**src/rtl/shreg_seq_pkg.sv**
```systemverilog
// shreg_seq_pkg: shared encodings for the shift-register sequencer.
package shreg_seq_pkg;
  typedef enum logic [1:0] {
    M_HOLD       = 2'b00,
    M_SHIFT_UP   = 2'b01,
    M_SHIFT_DOWN = 2'b10,
    M_LOAD       = 2'b11
  } mode_e;
  typedef enum logic [1:0] {
    OP_LOAD       = 2'b00,
    OP_SHIFT_UP   = 2'b01,
    OP_SHIFT_DOWN = 2'b10,
    OP_ROTATE_UP  = 2'b11
  } op_e;
  typedef enum logic [1:0] {IDLE, LOAD, SHIFT, DONE} state_e;
  localparam logic [3:0] MAX_SHIFT = 4'd8;
endpackage

```
**src/rtl/shreg_seq_cnt.sv**
```systemverilog
// shreg_seq_cnt: clamped shift counter that saturates at zero.
module shreg_seq_cnt
  import shreg_seq_pkg::*;
(
  input  logic       clk,
  input  logic       rst,
  input  logic       load,
  input  logic       dec,
  input  logic [3:0] cnt_in,
  output logic [3:0] cnt,
  output logic       zero
);
  always_ff @(posedge clk or posedge rst)
    if (rst) cnt <= '0;
    else if (load) cnt <= cnt_in > MAX_SHIFT ? MAX_SHIFT : cnt_in;
    else if (dec && !zero) cnt <= cnt - 4'd1;
  assign zero = cnt == '0;
endmodule

```
**src/rtl/shreg_seq.sv**
```systemverilog
// shreg_seq: command sequencer driving an external 8-bit shift register via Q feedback.
// Define SHREG_SEQ_ROTATE_EN to make op 11 rotate (LSD=Q[7]) instead of acting as op 01.
module shreg_seq
  import shreg_seq_pkg::*;
(
  input  logic       clk,
  input  logic       CLR,
  input  logic       cmd_valid,
  output logic       cmd_ready,
  input  logic [1:0] cmd_op,
  input  logic [7:0] cmd_data,
  input  logic [3:0] cmd_cnt,
  input  logic       ser_in,
  input  logic [7:0] Q,
  output logic       S1,
  output logic       S0,
  output logic [7:0] D,
  output logic       LSD,
  output logic       RSD,
  output logic       ser_out,
  output logic       ser_valid,
  output logic       done
);
  state_e     state, state_nxt;
  mode_e      mode;
  op_e        op;
  logic [7:0] data;
  logic [3:0] cnt;
  logic       pend, zero, accept, rot, down, unused_q;
  // The accepted command waits one cycle in IDLE (pend) so the first update lands at edge k+2.
  assign cmd_ready = state == IDLE && !pend && !CLR;
  assign accept = cmd_valid && cmd_ready;
  assign down = op == OP_SHIFT_DOWN;
  assign unused_q = ^Q[6:1];
  assign {S1, S0} = mode;
`ifdef SHREG_SEQ_ROTATE_EN
  assign rot = op == OP_ROTATE_UP;
`else
  assign rot = 1'b0;
`endif
  shreg_seq_cnt u_cnt (
    .clk    (clk),
    .rst    (CLR),
    .load   (accept),
    .dec    (state == SHIFT),
    .cnt_in (cmd_cnt),
    .cnt    (cnt),
    .zero   (zero)
  );
  always_ff @(posedge clk or posedge CLR)
    if (CLR) begin
      state <= IDLE;
      pend  <= 1'b0;
      op    <= OP_LOAD;
      data  <= '0;
    end else begin
      state <= state_nxt;
      pend  <= accept;
      if (accept) begin
        op   <= op_e'(cmd_op);
        data <= cmd_data;
      end
    end
  always_comb begin
    state_nxt = state;
    mode      = M_HOLD;
    D         = '0;
    LSD       = 1'b0;
    RSD       = 1'b0;
    ser_out   = 1'b0;
    ser_valid = 1'b0;
    done      = 1'b0;
    case (state)
      IDLE:  if (pend) state_nxt = op == OP_LOAD ? LOAD : zero ? DONE : SHIFT;
      LOAD: begin
        mode      = M_LOAD;
        D         = data;
        state_nxt = DONE;
      end
      SHIFT: begin
        ser_valid = 1'b1;
        mode      = down ? M_SHIFT_DOWN : M_SHIFT_UP;
        LSD       = down ? 1'b0 : rot ? Q[7] : ser_in;
        RSD       = down ? ser_in : 1'b0;
        ser_out   = down ? Q[0] : Q[7];
        state_nxt = cnt == 4'd1 ? DONE : SHIFT;
      end
      DONE: begin
        done      = 1'b1;
        state_nxt = IDLE;
      end
    endcase
  end
endmodule

```
**config.mk**
```make
export PLATFORM = asap7
export DESIGN_NAME = shreg_seq
export DESIGN_NICKNAME = d
export VERILOG_FILES = /design/src/rtl/shreg_seq_pkg.sv /design/src/rtl/shreg_seq_cnt.sv /design/src/rtl/shreg_seq.sv
export SDC_FILE = /design/constraint.sdc
export NUM_CORES = 1
export LEC_CHECK = 0
export BUFFER_PORTS_ARGS = -buffer_cell BUFx2_ASAP7_75t_R
export CAP_MARGIN = 10
export CORE_UTILIZATION = 49
export CORNER = BC
export CTS_CLUSTER_DIAMETER = 8
export DETAILED_ROUTE_END_ITERATION = 10
export PLACE_DENSITY = 0.82
export SYNTH_ARGS = -nofsm -noshare
export SYNTH_HDL_FRONTEND = slang
export SYNTH_SLANG_ARGS = --single-unit
```
**constraint.sdc**
```tcl
# times in ps, capacitances in fF
create_clock -name clk -period 180 [get_ports clk]
set_input_delay 36 -clock clk [delete_from_list [all_inputs] [get_ports clk]]
set_output_delay 36 -clock clk [all_outputs]
set_load 1 [all_outputs]
```
==> reports/qor.yml, run 1 <==
run_status:
  outcome: "finished, violations left"
  violations: "setup timing"
critical_path:
  cp.required_ps: 144
  worstPathArrival_ps: 157
  max_stage_delay_ps: 46
  cp-start-kind: "flop"
  path_cells: "BUFx3 -> INVx2 -> AND2x4 -> AND3x1 -> BUFx3"
  crit_path_frequent_cell: "BUFx3"
  worstSetupPathType: "flop to primary output"
  ff2ff_path_depth: 6
  crit_family: "flip-flops"
  rr_startpoint: "state[0]$_DFFE_PP0P_"
  path_buf_inv: 3
  regToRegSetupSlack_ps: 3
  cp-end-kind: "primary output"
  rr_endpoint: "u_cnt.cnt[1]$_DFFE_PP0P_"
  path_max_fanout: 7
  critPathSlowestCell: "DFFASRHQNx1"
cts:
  clk_latency_ps: 32
  numCtsBuffers: 3
  clk_transition_reported_paths_ps: 21
  cts_tree: "built"
  cts_root_buf: "BUFx2"
  numClockSinks: 17
  holdBufCountCts: 0
  clockBufferDepth: 2
  htreeDepth: 1
drt:
  drc_errors: 0
  drtAntennaViolNets: 0
  vias: 1109
  vias_per_cell: 5.38
  wl_um: 275
  drt_iter0_drc: 27
  avgRoutedWirePerCell_um: 1.33
  firstDrtPassIters: 3
layout:
  drive_above_1_share_pct: 45.8
  areaGrowthSynthToFinish_pct: 44.1
  fin_nets: 195
  num_antenna_cells: 0
  finalInstanceArea_um2: 19.7
  fin_cells: 206
global_route:
  grt_max_degree: 18
  grt_pass1_vias: 1136
  grt.overflow.total: 0
  grt_pass1_wl_um: 487
  grt.total_usage_pct: 7.23
synthesis:
  avgSynthCellArea_um2: 0.138
  synthFlopType: "DFFASRHQNx1"
  synth_seq_cells: 17
  yosysUniqueCellTypes: 22
  async_flop_share_pct: 100
  syn_inst: 99
  yosysSeqAreaShare_pct: 47.2
  yosysWarnings: 1
  syn-cell-area_um2: 13.7
timing:
  post-route-period-util_pct: 107
  maxSlewHeadroom_pct: 88.3
  rsz0062_at_grt: "true"
  slew_violations: 0
  period_needed_ps: 193
  holdWs_ps: 15.0
  setup_viol: 14
  finalClockSkew_ps: 2.21
  fin_ws_ps: -13.2
  fmax_ghz: 5.18
  worstMarginPinSlew_ps: 37.3
  hold_viol: 0
hold_path:
  worstHoldPathType: "primary input to flop"
  min_path_cells: 2
  hold_start: "cmd_cnt[3]"
  min_to: "u_cnt.cnt[3]$_DFFE_PP0P_"
floorplan:
  die_area_um2: 53.0
  die_x_um: 7.28
  die_y_um: 7.28
  ios: 42
  start_util_pct: 50.8
  num_rows: 19
  core_area_um2: 26.9
placement:
  place_area_um2: 18.3
  place_inst: 192
  dp_slack_ps: 11.3
  port_buffers: 35
  gp_congestion: 0.466
  dpl.hpwl_um: 217
run:
  maxCapViolations: 0
power_and_ir_drop:
  leakage_nw: 10.3
  max-vdd-ir-drop_mv: 19.0
  p_per_area_nw_per_um2: 44800
## registers in the layout, indices dropped and copies added (netlist names)
| signal | count |
|---|---|
| data | 8 |
| op | 2 |
| pend | 1 |
| state | 2 |
| u_cnt.cnt | 4 |
## worst max-delay path by stage
stage	from	end	slack, ps	cells past startpoint
after floorplan	state[0]$_DFFE_PP0P_	S0	13	5
after global placement	state[1]$_DFFE_PP0P_	RSD	15	5
after detailed placement	state[1]$_DFFE_PP0P_	RSD	11	5
after CTS	state[1]$_DFFE_PP0P_	D[2]	-13	5
after global routing	state[1]$_DFFE_PP0P_	D[7]	-18	5
final	state[1]$_DFFE_PP0P_	RSD	-13	5
## worst register-to-register path, delay by kind of cell (launching register included)
family / cells / stage delay [ps]
and+or+nand+nor: 3 / 68
DFF: 1 / 48
buffers and inverters: 2 / 39
AOI/OAI and AO/OA: 1 / 21
## synth_stat cells, types with 2 or more instances
library cell   n  share of area [%]
OR4x1          2                1.5
INVx1         11                3.5
OA21x2        12                9.0
AND3x1         6                3.8
AND4x1         3                2.2
AO21x1         8                5.1
DFFASRHQNx1   17                 47
OAI21x1        2                1.7
NOR2x1        10                6.4
NAND2x1       13                8.3
BUFx3          2                1.3
AND2x2         3                1.9
## logic make-up after synthesis
| logic type | Yosys count | synth area share, % |
|---|---|---|
| AND/OR/NAND/NOR | 40 | 26.6 |
| AO/OA/AOI/OAI | 25 | 18.7 |
| flip-flops | 17 | 47.2 |
| other | 1 | 0.320 |
| buffers and inverters | 16 | 7.26 |
## layout by cell type, fill, tap and decap left out, drive strengths merged, types with 6 or more instances in the layout
master | netlist | final
AND3 | 6 | 6
AO21 | 9 | 9
BUF | 4 | 57
DFFASRHQN | 17 | 17
INV | 12 | 12
NAND2 | 13 | 13
NOR2 | 10 | 10
OA21 | 12 | 12
TIEHI | 1 | 17
## routing by layer
metal  wire [um]  track usage [%]  vias to the layer above
M1             -                -                      449
M2            91             14.7                      562
M3           138             15.5                       77
M4            29             1.87                       21
M5            16             3.32                        0
M6             0                0                        0
M7             0                0                        -
## where the power goes
group | internal, mW | switching [mW]
Clock | 0.0297 | 0.0438
Sequential | 0.239 | 0.0599
Combinational | 0.295 | 0.214
## area by class of cell
type	instances	area (um^2)
inverters	12	0.569
flip-flops and latches	17	6.44
repair buffers	53	4.29
fillers	145	7.19
multi-input cells	65	6.24
clock buffers	4	0.292
well taps	38	1.11
tie cells	17	0.744
## timing repair
item                       CTS  global route
resized for setup            6             0
setup endpoints to repair   14            17
pin swaps                    4             3
setup buffers                8             2
## through the flow
step | power [mW] | setup TNS [ps] | utilization (%)
after CTS | 0.875 | -155 | 72.6
after floorplan | 0.629 | 0 | -
after detailed placement | 0.739 | 0 | 68.3
final | 0.881 | -153 | 73.3
after global placement | 0.730 | 0 | 68.3
after global routing | 0.913 | -226 | 73.3
Note: power is estimated with default switching activity, not from simulation.
==> run 2: changes to the inputs <==
--- a/config.mk
+++ b/config.mk
@@ -5,13 +5,14 @@
 export SDC_FILE = /design/constraint.sdc
 export NUM_CORES = 1
 export LEC_CHECK = 0
+export ABC_AREA = 1
 export BUFFER_PORTS_ARGS = -buffer_cell BUFx2_ASAP7_75t_R
 export CAP_MARGIN = 10
-export CORE_UTILIZATION = 49
+export CORE_UTILIZATION = 51
 export CORNER = BC
-export CTS_CLUSTER_DIAMETER = 8
+export CTS_CLUSTER_DIAMETER = 25
 export DETAILED_ROUTE_END_ITERATION = 10
-export PLACE_DENSITY = 0.82
+export PLACE_DENSITY = 0.83
 export SYNTH_ARGS = -nofsm -noshare
 export SYNTH_HDL_FRONTEND = slang
 export SYNTH_SLANG_ARGS = --single-unit
==> run 2 against run 1 <==
Against the previous run: the flow still finishes with violations (setup timing); clock power is 47% higher; non-clock buffer count is 11 higher; synthesized area increased by 16%; critical endpoint is now S1; wire length rose by 35%; flip-flop and latch count stayed put; final cell count grew 16%; register-to-register slack got worse by 4 ps; worst hold slack got worse by 1.9 ps; via count up 21%; global-route usage up 0.65 points; synthesized cell count increased by 20%; die area up 8.2%.
==> reports/qor.yml, run 2 <==
critical_path:
  worstSetupPathType: "flop to primary output"
  cp-end-kind: "primary output"
  worstPathArrival_ps: 158  # about the same
  cp.required_ps: 144  # about the same
  path_max_fanout: 4  # -3
  cp-start-kind: "flop"
synthesis:
  syn_inst: 119  # +20%
  yosysUniqueCellTypes: 21  # -4.5%
  yosysWarnings: 1  # unchanged
  synthFlopType: "DFFASRHQNx1"
  async_flop_share_pct: 100  # unchanged
  synth.most_common_cell: "AND3x1"
  yosysSeqAreaShare_pct: 40.7  # -6.5 points
  synth_common_cells: "AND3x1, DFFASRHQNx1, INVx1"
  syn-cell-area_um2: 15.8  # +16%
  synth_top_area_share_pct: 40.7  # -6.5 points
  synth_seq_cells: 17  # unchanged
  avgSynthCellArea_um2: 0.133  # -3.6%
  netlist_top_cells_area: "DFFASRHQNx1, AND3x1, AO21x1"
  yosysTopAreaCell: "DFFASRHQNx1"
drt:
  firstDrtPassIters: 2  # -1
  vias: 1347  # +21%
  vias_per_cell: 5.64  # +4.7%
  drt_iter0_drc: 11  # -59%
  avgRoutedWirePerCell_um: 1.55  # +16%
  wl_um: 370  # +35%
  drc_errors: 0  # unchanged
  drtAntennaViolNets: 0  # unchanged
placement:
  gp_congestion: 0.473  # +1.6%
  dpl.hpwl_um: 252  # +16%
  port_buffers: 35  # unchanged
power_and_ir_drop:
  p_per_area_nw_per_um2: 47600  # +6.3%
  seqPwrFrac_pct: 24.4  # -9.5 points
  p_int_mw: 0.690  # +23%
  swShare_pct: 39.7  # +3.6 points
  leakage_nw: 13.8  # +34%
  clockPowerShare_pct: 9.5  # +1.2 points
  total_power_mw: 1.14  # +30%
  max-vdd-ir-drop_mv: 26.5  # +39%
  p_switching_mw: 0.454  # +43%
  combPwrFrac_pct: 66.2  # +8.4 points
timing:
  maxSlewHeadroom_pct: 87.0  # -1.4 points
  holdWs_ps: 13.2  # -1.88 ps
  finalClockSkew_ps: 2.87  # +0.661 ps
  setup_viol: 19  # +5
  worstMarginPinSlew_ps: 41.7  # +4.43 ps
  final.setup.tns_ps: -187  # -33.6 ps
  slew_violations: 0  # unchanged
  period_needed_ps: 194  # +1.15 ps
  fmax_ghz: 5.15  # -0.59%
  post-route-period-util_pct: 108  # +0.64 points
  hold_viol: 0  # unchanged
  fin_ws_ps: -14.3  # -1.15 ps
  rsz0062_at_grt: "true"
floorplan:
  die_area_um2: 57.3  # +8.2%
  num_rows: 20  # +1
  die_x_um: 7.57  # +4.0%
  start_util_pct: 53.2  # +2.4 points
  ios: 42  # unchanged
  die_y_um: 7.57  # +4.0%
  core_area_um2: 29.7  # +11%
layout:
  drive_above_1_share_pct: 43.7  # -2.1 points
  layout_commonest_cell: "BUFx3"
  final.fill_count: 158  # +9.0%
  largestRegisters: "data (8), u_cnt.cnt (4)"
  seq_area_um2: 6.44  # unchanged
  multi_input_area_um2: 8.49  # +36%
  fin_nets: 226  # +16%
  final_cell_mix: "BUFx3, BUFx2, AND3x1"
  regMostFlops: "data"
  areaGrowthSynthToFinish_pct: 51.9
  num_antenna_cells: 0  # unchanged
  largest_reg_flops: 8  # unchanged
global_route:
  grt_max_degree: 18  # unchanged
  grt.overflow.total: 0  # unchanged
  grt.total_usage_pct: 7.88  # +0.65 points
  grt_pass1_wl_um: 581  # +19%
  grt_pass1_vias: 1268  # +12%
cts:
  htreeDepth: 1  # unchanged
  numClockSinks: 17  # unchanged
  clockBufferDepth: 2  # unchanged
  clk_transition_reported_paths_ps: 23  # about the same
  clk_latency_ps: 34  # +2 ps
  holdBufCountCts: 0  # unchanged
  cts_tree: "built"
  cts_root_buf: "BUFx2"
  numCtsBuffers: 3  # unchanged
run_status:
  outcome: "finished, violations left"
  violations: "setup timing"
run:
  maxCapViolations: 0  # unchanged
hold_path:
  worstHoldPathType: "primary input to flop"
==> run 2: cell count changes after synthesis, moves of 4 or more <==
cell	delta
AO21x1	+7
NAND2x2	+4
INVx1	+6
AOI21x1	+4
OA21x2	-11
NAND3x1	+4
AND3x1	+15
NOR2x1	-4
==> run 2: path summary, 6_finish.rpt <==
check                                startpoint                       end  slack [ps]  depth (start not counted)
max                        state[0]$_DFFE_PP0P_                        S1         -14                          5
min                                   cmd_op[0]         op[0]$_DFFE_PP0P_          13                          2
max reg2reg                state[0]$_DFFE_PP0P_  u_cnt.cnt[2]$_DFFE_PP0P_          -1                          8
min reg2reg                 data[5]$_DFFE_PP0P_       data[5]$_DFFE_PP0P_          47                          2
max in group asynchronous                   CLR      state[0]$_DFFE_PP0P_         131                          3
min in group asynchronous                   CLR  u_cnt.cnt[2]$_DFFE_PP0P_          29                          3
==> run 2: area by class of cell <==
| class | instances | area share, % |
|---|---|---|
| Multi-Input combinational cell | 78 | 35.3 |
| Sequential cell | 17 | 26.8 |
| Timing Repair Buffer | 64 | 24.2 |
| Tap cell | 40 | 4.85 |
| Inverter | 19 | 3.94 |
| Tie cell | 17 | 3.09 |
| Clock buffer | 4 | 1.88 |
==> run 2: critical path: stages, from the launching register on <==
cell and delay, ps:
DFFASRHQNx1 53, INVx3 12, NOR2x2 11, AND3x4 19, AO21x1 16, BUFx3 13
==> run 2: timing repair <==
action,in CTS,in global routing
setup buffers,10,8
setup endpoints to repair,15,29
pin swaps,4,14
gates cloned,1,1
gates resized for setup,13,20
==> run 2: cell families (layout without fill, tap and decap cells) <==
family	after synthesis	after routing	synth area share, %
and+or+nand+nor	53	53	35.1
AOI/OAI and AO/OA	24	24	14.8
buffers and inverters	23	87	8.10
DFF	17	17	40.7
other	1	17	0.276
xor gates and xnor gates	1	1	1.01
==> run 2: through the flow <==
step,instance area (um^2),cells,worst slack (ps),utilization (%)
finish,24.1,239,-14.3,80.9
global route,24.1,239,-17.9,80.9
CTS,22.7,230,-13.0,76.2
detailed placement,20.7,215,4.90,69.7
global placement,20.7,215,6.80,69.7
floorplan,16.5,135,1.28,-
==> run 2: power by group through the flow <==
stage                     registers, mW  logic [mW]  clock network (mW)
after floorplan                   0.291       0.422                   0
after global placement            0.293       0.536                   0
after detailed placement          0.295       0.545                   0
after CTS                         0.278       0.654               0.108
after global routing              0.283       0.789               0.112
final                             0.279       0.757               0.108
==> run 2: routing by layer <==
layer	track usage (%)	up-vias	routed length, um	part of all wire (%)
M1	-	524	-	-
M2	15.5	700	108	29
M3	18.2	100	204	55
M4	1.14	23	36	9.7
M5	3.13	0	21	5.7
M6	0	0	0	0
M7	0	-	0	0
==> run 3: changes to the inputs <==
--- a/config.mk
+++ b/config.mk
@@ -13,6 +13,7 @@
 export CTS_CLUSTER_DIAMETER = 25
 export DETAILED_ROUTE_END_ITERATION = 10
 export PLACE_DENSITY = 0.83
+export SKIP_LAST_GASP = 1
 export SYNTH_ARGS = -nofsm -noshare
 export SYNTH_HDL_FRONTEND = slang
 export SYNTH_SLANG_ARGS = --single-unit
==> run 3 against run 2 <==
Against the previous run: the flow still finishes with violations (setup timing); combinational power shrank 5.4%; total power fell by 3.5%; count of clock-buffer cells in the layout unchanged; sequential share of layout area grew 0.55 points; clock skew increased by 0.34 ps; flip-flop and latch count unchanged; final cell count down 1.3%; via count grew 0.82%; non-clock buffer count is 3 lower; first-iteration DRC count fell by 55%; largest cell class unchanged; largest power group unchanged.
==> reports/qor.yml, run 3 (synthesized netlist as in run 2, its figures left out) <==
critical_path:
  rr_startpoint: "state[1]$_DFFE_PP0P_"
  cp-end-kind: "primary output"
  worstPathArrival_ps: 160  # +2 ps
  critPathSlowestCell: "DFFASRHQNx1"
  path_max_fanout: 4  # unchanged
  setup.worst_path.start: "state[0]$_DFFE_PP0P_"
  max_stage_delay_ps: 53  # about the same
  crit_path_frequent_cell: "BUFx3"
  ff2ff_path_depth: 8  # unchanged
  path_cells: "INVx3 -> BUFx3 -> BUFx3 -> AND3x1 -> BUFx2"
  worstSetupPathType: "flop to primary output"
  cp-start-kind: "flop"
  cp.required_ps: 144  # about the same
cts:
  cts_root_buf: "BUFx2"
  clk_latency_ps: 34  # about the same
  clk_transition_reported_paths_ps: 22  # about the same
  htreeDepth: 1  # unchanged
  numClockSinks: 17  # unchanged
  clockBufferDepth: 2  # unchanged
  cts_tree: "built"
  numCtsBuffers: 3  # unchanged
drt:
  drtAntennaViolNets: 0  # unchanged
  vias_per_cell: 5.75  # +2.1%
  firstDrtPassIters: 2  # unchanged
  drc_errors: 0  # unchanged
  drt_iter0_drc: 5  # -6
  vias: 1358  # +0.82%
  wl_um: 369  # -0.27%
  avgRoutedWirePerCell_um: 1.56  # +1.0%
timing:
  maxSlewHeadroom_pct: 87.2  # +0.20 points
  period_needed_ps: 196  # +1.57 ps
  final.setup.tns_ps: -189  # -1.73 ps
  fin_ws_ps: -15.9  # -1.57 ps
  worstMarginPinSlew_ps: 41.1  # -0.651 ps
  rsz0062_at_grt: "true"
  fmax_ghz: 5.11  # -0.80%
  hold_viol: 0  # unchanged
  post-route-period-util_pct: 109  # +0.87 points
  setup_viol: 18  # -1
  slew_violations: 0  # unchanged
  finalClockSkew_ps: 3.21  # +0.337 ps
layout:
  num_antenna_cells: 0  # unchanged
  fin_nets: 223  # -1.3%
  areaGrowthSynthToFinish_pct: 48.9
  fin_cells: 236  # -1.3%
  drive_above_1_share_pct: 43.4  # -0.35 points
  final_cell_mix: "BUFx2, BUFx3, AND3x1"
  largest_reg_flops: 8  # unchanged
  layout_commonest_cell: "BUFx2"
  largestRegisters: "data (8), u_cnt.cnt (4)"
  final.fill_count: 160  # +1.3%
  regMostFlops: "data"
power_and_ir_drop:
  combPwrFrac_pct: 64.8  # -1.4 points
  p_switching_mw: 0.447  # -1.5%
  seqPwrFrac_pct: 25.3  # +0.9 points
  clockPowerShare_pct: 9.8  # +0.3 points
  max-vdd-ir-drop_mv: 25.9  # -2.1%
  total_power_mw: 1.10  # -3.5%
  p_int_mw: 0.657  # -4.9%
  swShare_pct: 40.5  # +0.84 points
  leakage_nw: 13.2  # -4.1%
  p_per_area_nw_per_um2: 46800  # -1.6%
global_route:
  grt.overflow.total: 0  # unchanged
  grtUsagem3_pct: 17.6  # -0.60 points
  use_m4_pct: 1.21  # +0.071 points
  groute.layer.m2.usage_pct: 15.5  # about the same
  grt.busiest_layer: "M3"
  grt_pass1_wl_um: 577  # -0.69%
  grt_pass1_vias: 1289  # +1.7%
  grt.total_usage_pct: 7.78  # -0.10 points
  grt_max_degree: 18  # unchanged
floorplan:
  die_x_um: 7.57  # unchanged
  num_rows: 20  # unchanged
  core_area_um2: 29.7  # unchanged
  ios: 42  # unchanged
  die_area_um2: 57.3  # unchanged
  die_y_um: 7.57  # unchanged
  start_util_pct: 53.2  # unchanged
placement:
  place_inst: 215  # unchanged
  port_buffers: 35  # unchanged
  dpl.hpwl_um: 252  # unchanged
  gp_congestion: 0.473  # unchanged
run:
  maxCapViolations: 0  # unchanged
run_status:
  violations: "setup timing"
  outcome: "finished, violations left"
hold_path:
  worstHoldPathType: "primary input to flop"
  min_path_cells: 2  # unchanged
  hold_start: "cmd_op[0]"
[run 3: cell type report]
class / count / area (um^2) / share of cell area [%]
Timing Repair Buffer: 61 / 5.38 / 22.8
Tap cell: 40 / 1.17 / 4.95
Inverter: 19 / 0.962 / 4.08
Clock buffer: 4 / 0.452 / 1.92
Tie cell: 17 / 0.744 / 3.15
Multi-Input combinational cell: 78 / 8.43 / 35.7
Sequential cell: 17 / 6.44 / 27.3
[run 3: power groups by stage]
stage	clock, mW	combinational, mW	sequential, mW
2_1_floorplan	0	0.422	0.291
3_3_place_gp	0	0.536	0.293
3_5_place_dp	0	0.545	0.295
4_1_cts	0.108	0.646	0.278
5_1_grt	0.112	0.745	0.283
6_report	0.109	0.716	0.280
[run 3: critical path: cells and delay by family (launching register included)]
kind | cells | cell delay (ps)
buffers and inverters | 4 | 55
flip-flops | 1 | 53
AND/OR/NAND/NOR | 1 | 18
[run 3: path summary, 6_finish.rpt]
check | end | slack [ps]
min in group asynchronous | data[0]$_DFFE_PP0P_ | 29
setup reg to reg | u_cnt.cnt[0]$_DFFE_PP0P_ | -3
hold reg to reg | data[5]$_DFFE_PP0P_ | 48
max in group asynchronous | pend$_DFF_PP0_ | 131
hold / removal | op[0]$_DFFE_PP0P_ | 13
setup / recovery | D[6] | -16
[run 3: timing repair]
action,in CTS,in global routing
hold endpoints to repair,0,0
gates resized for setup,9,18
hold buffers,0,0
setup buffers,10,6
cloned,1,1
pin swaps,3,12
setup endpoints to repair,15,29
[run 3: per-layer routing]
| metal | wire length, um | vias up | share of wire, % |
|---|---|---|---|
| M1 | - | 518 | - |
| M2 | 107 | 718 | 29 |
| M3 | 200 | 99 | 54 |
| M4 | 38 | 23 | 10 |
| M5 | 23 | 0 | 6.2 |
| M6 | 0 | 0 | 0 |
| M7 | 0 | - | 0 |
[run 3: through the flow]
stage,util [%],worst slack (ps),hold WS [ps],area [um^2]
6_report,79.3,-15.9,13.5,23.6
4_1_cts,75.9,-13.0,13.6,22.6
2_1_floorplan,-,1.28,38.4,16.5
3_5_place_dp,69.7,4.90,47.6,20.7
5_1_grt,79.3,-20.2,12.5,23.6
3_3_place_gp,69.7,6.80,47.5,20.7
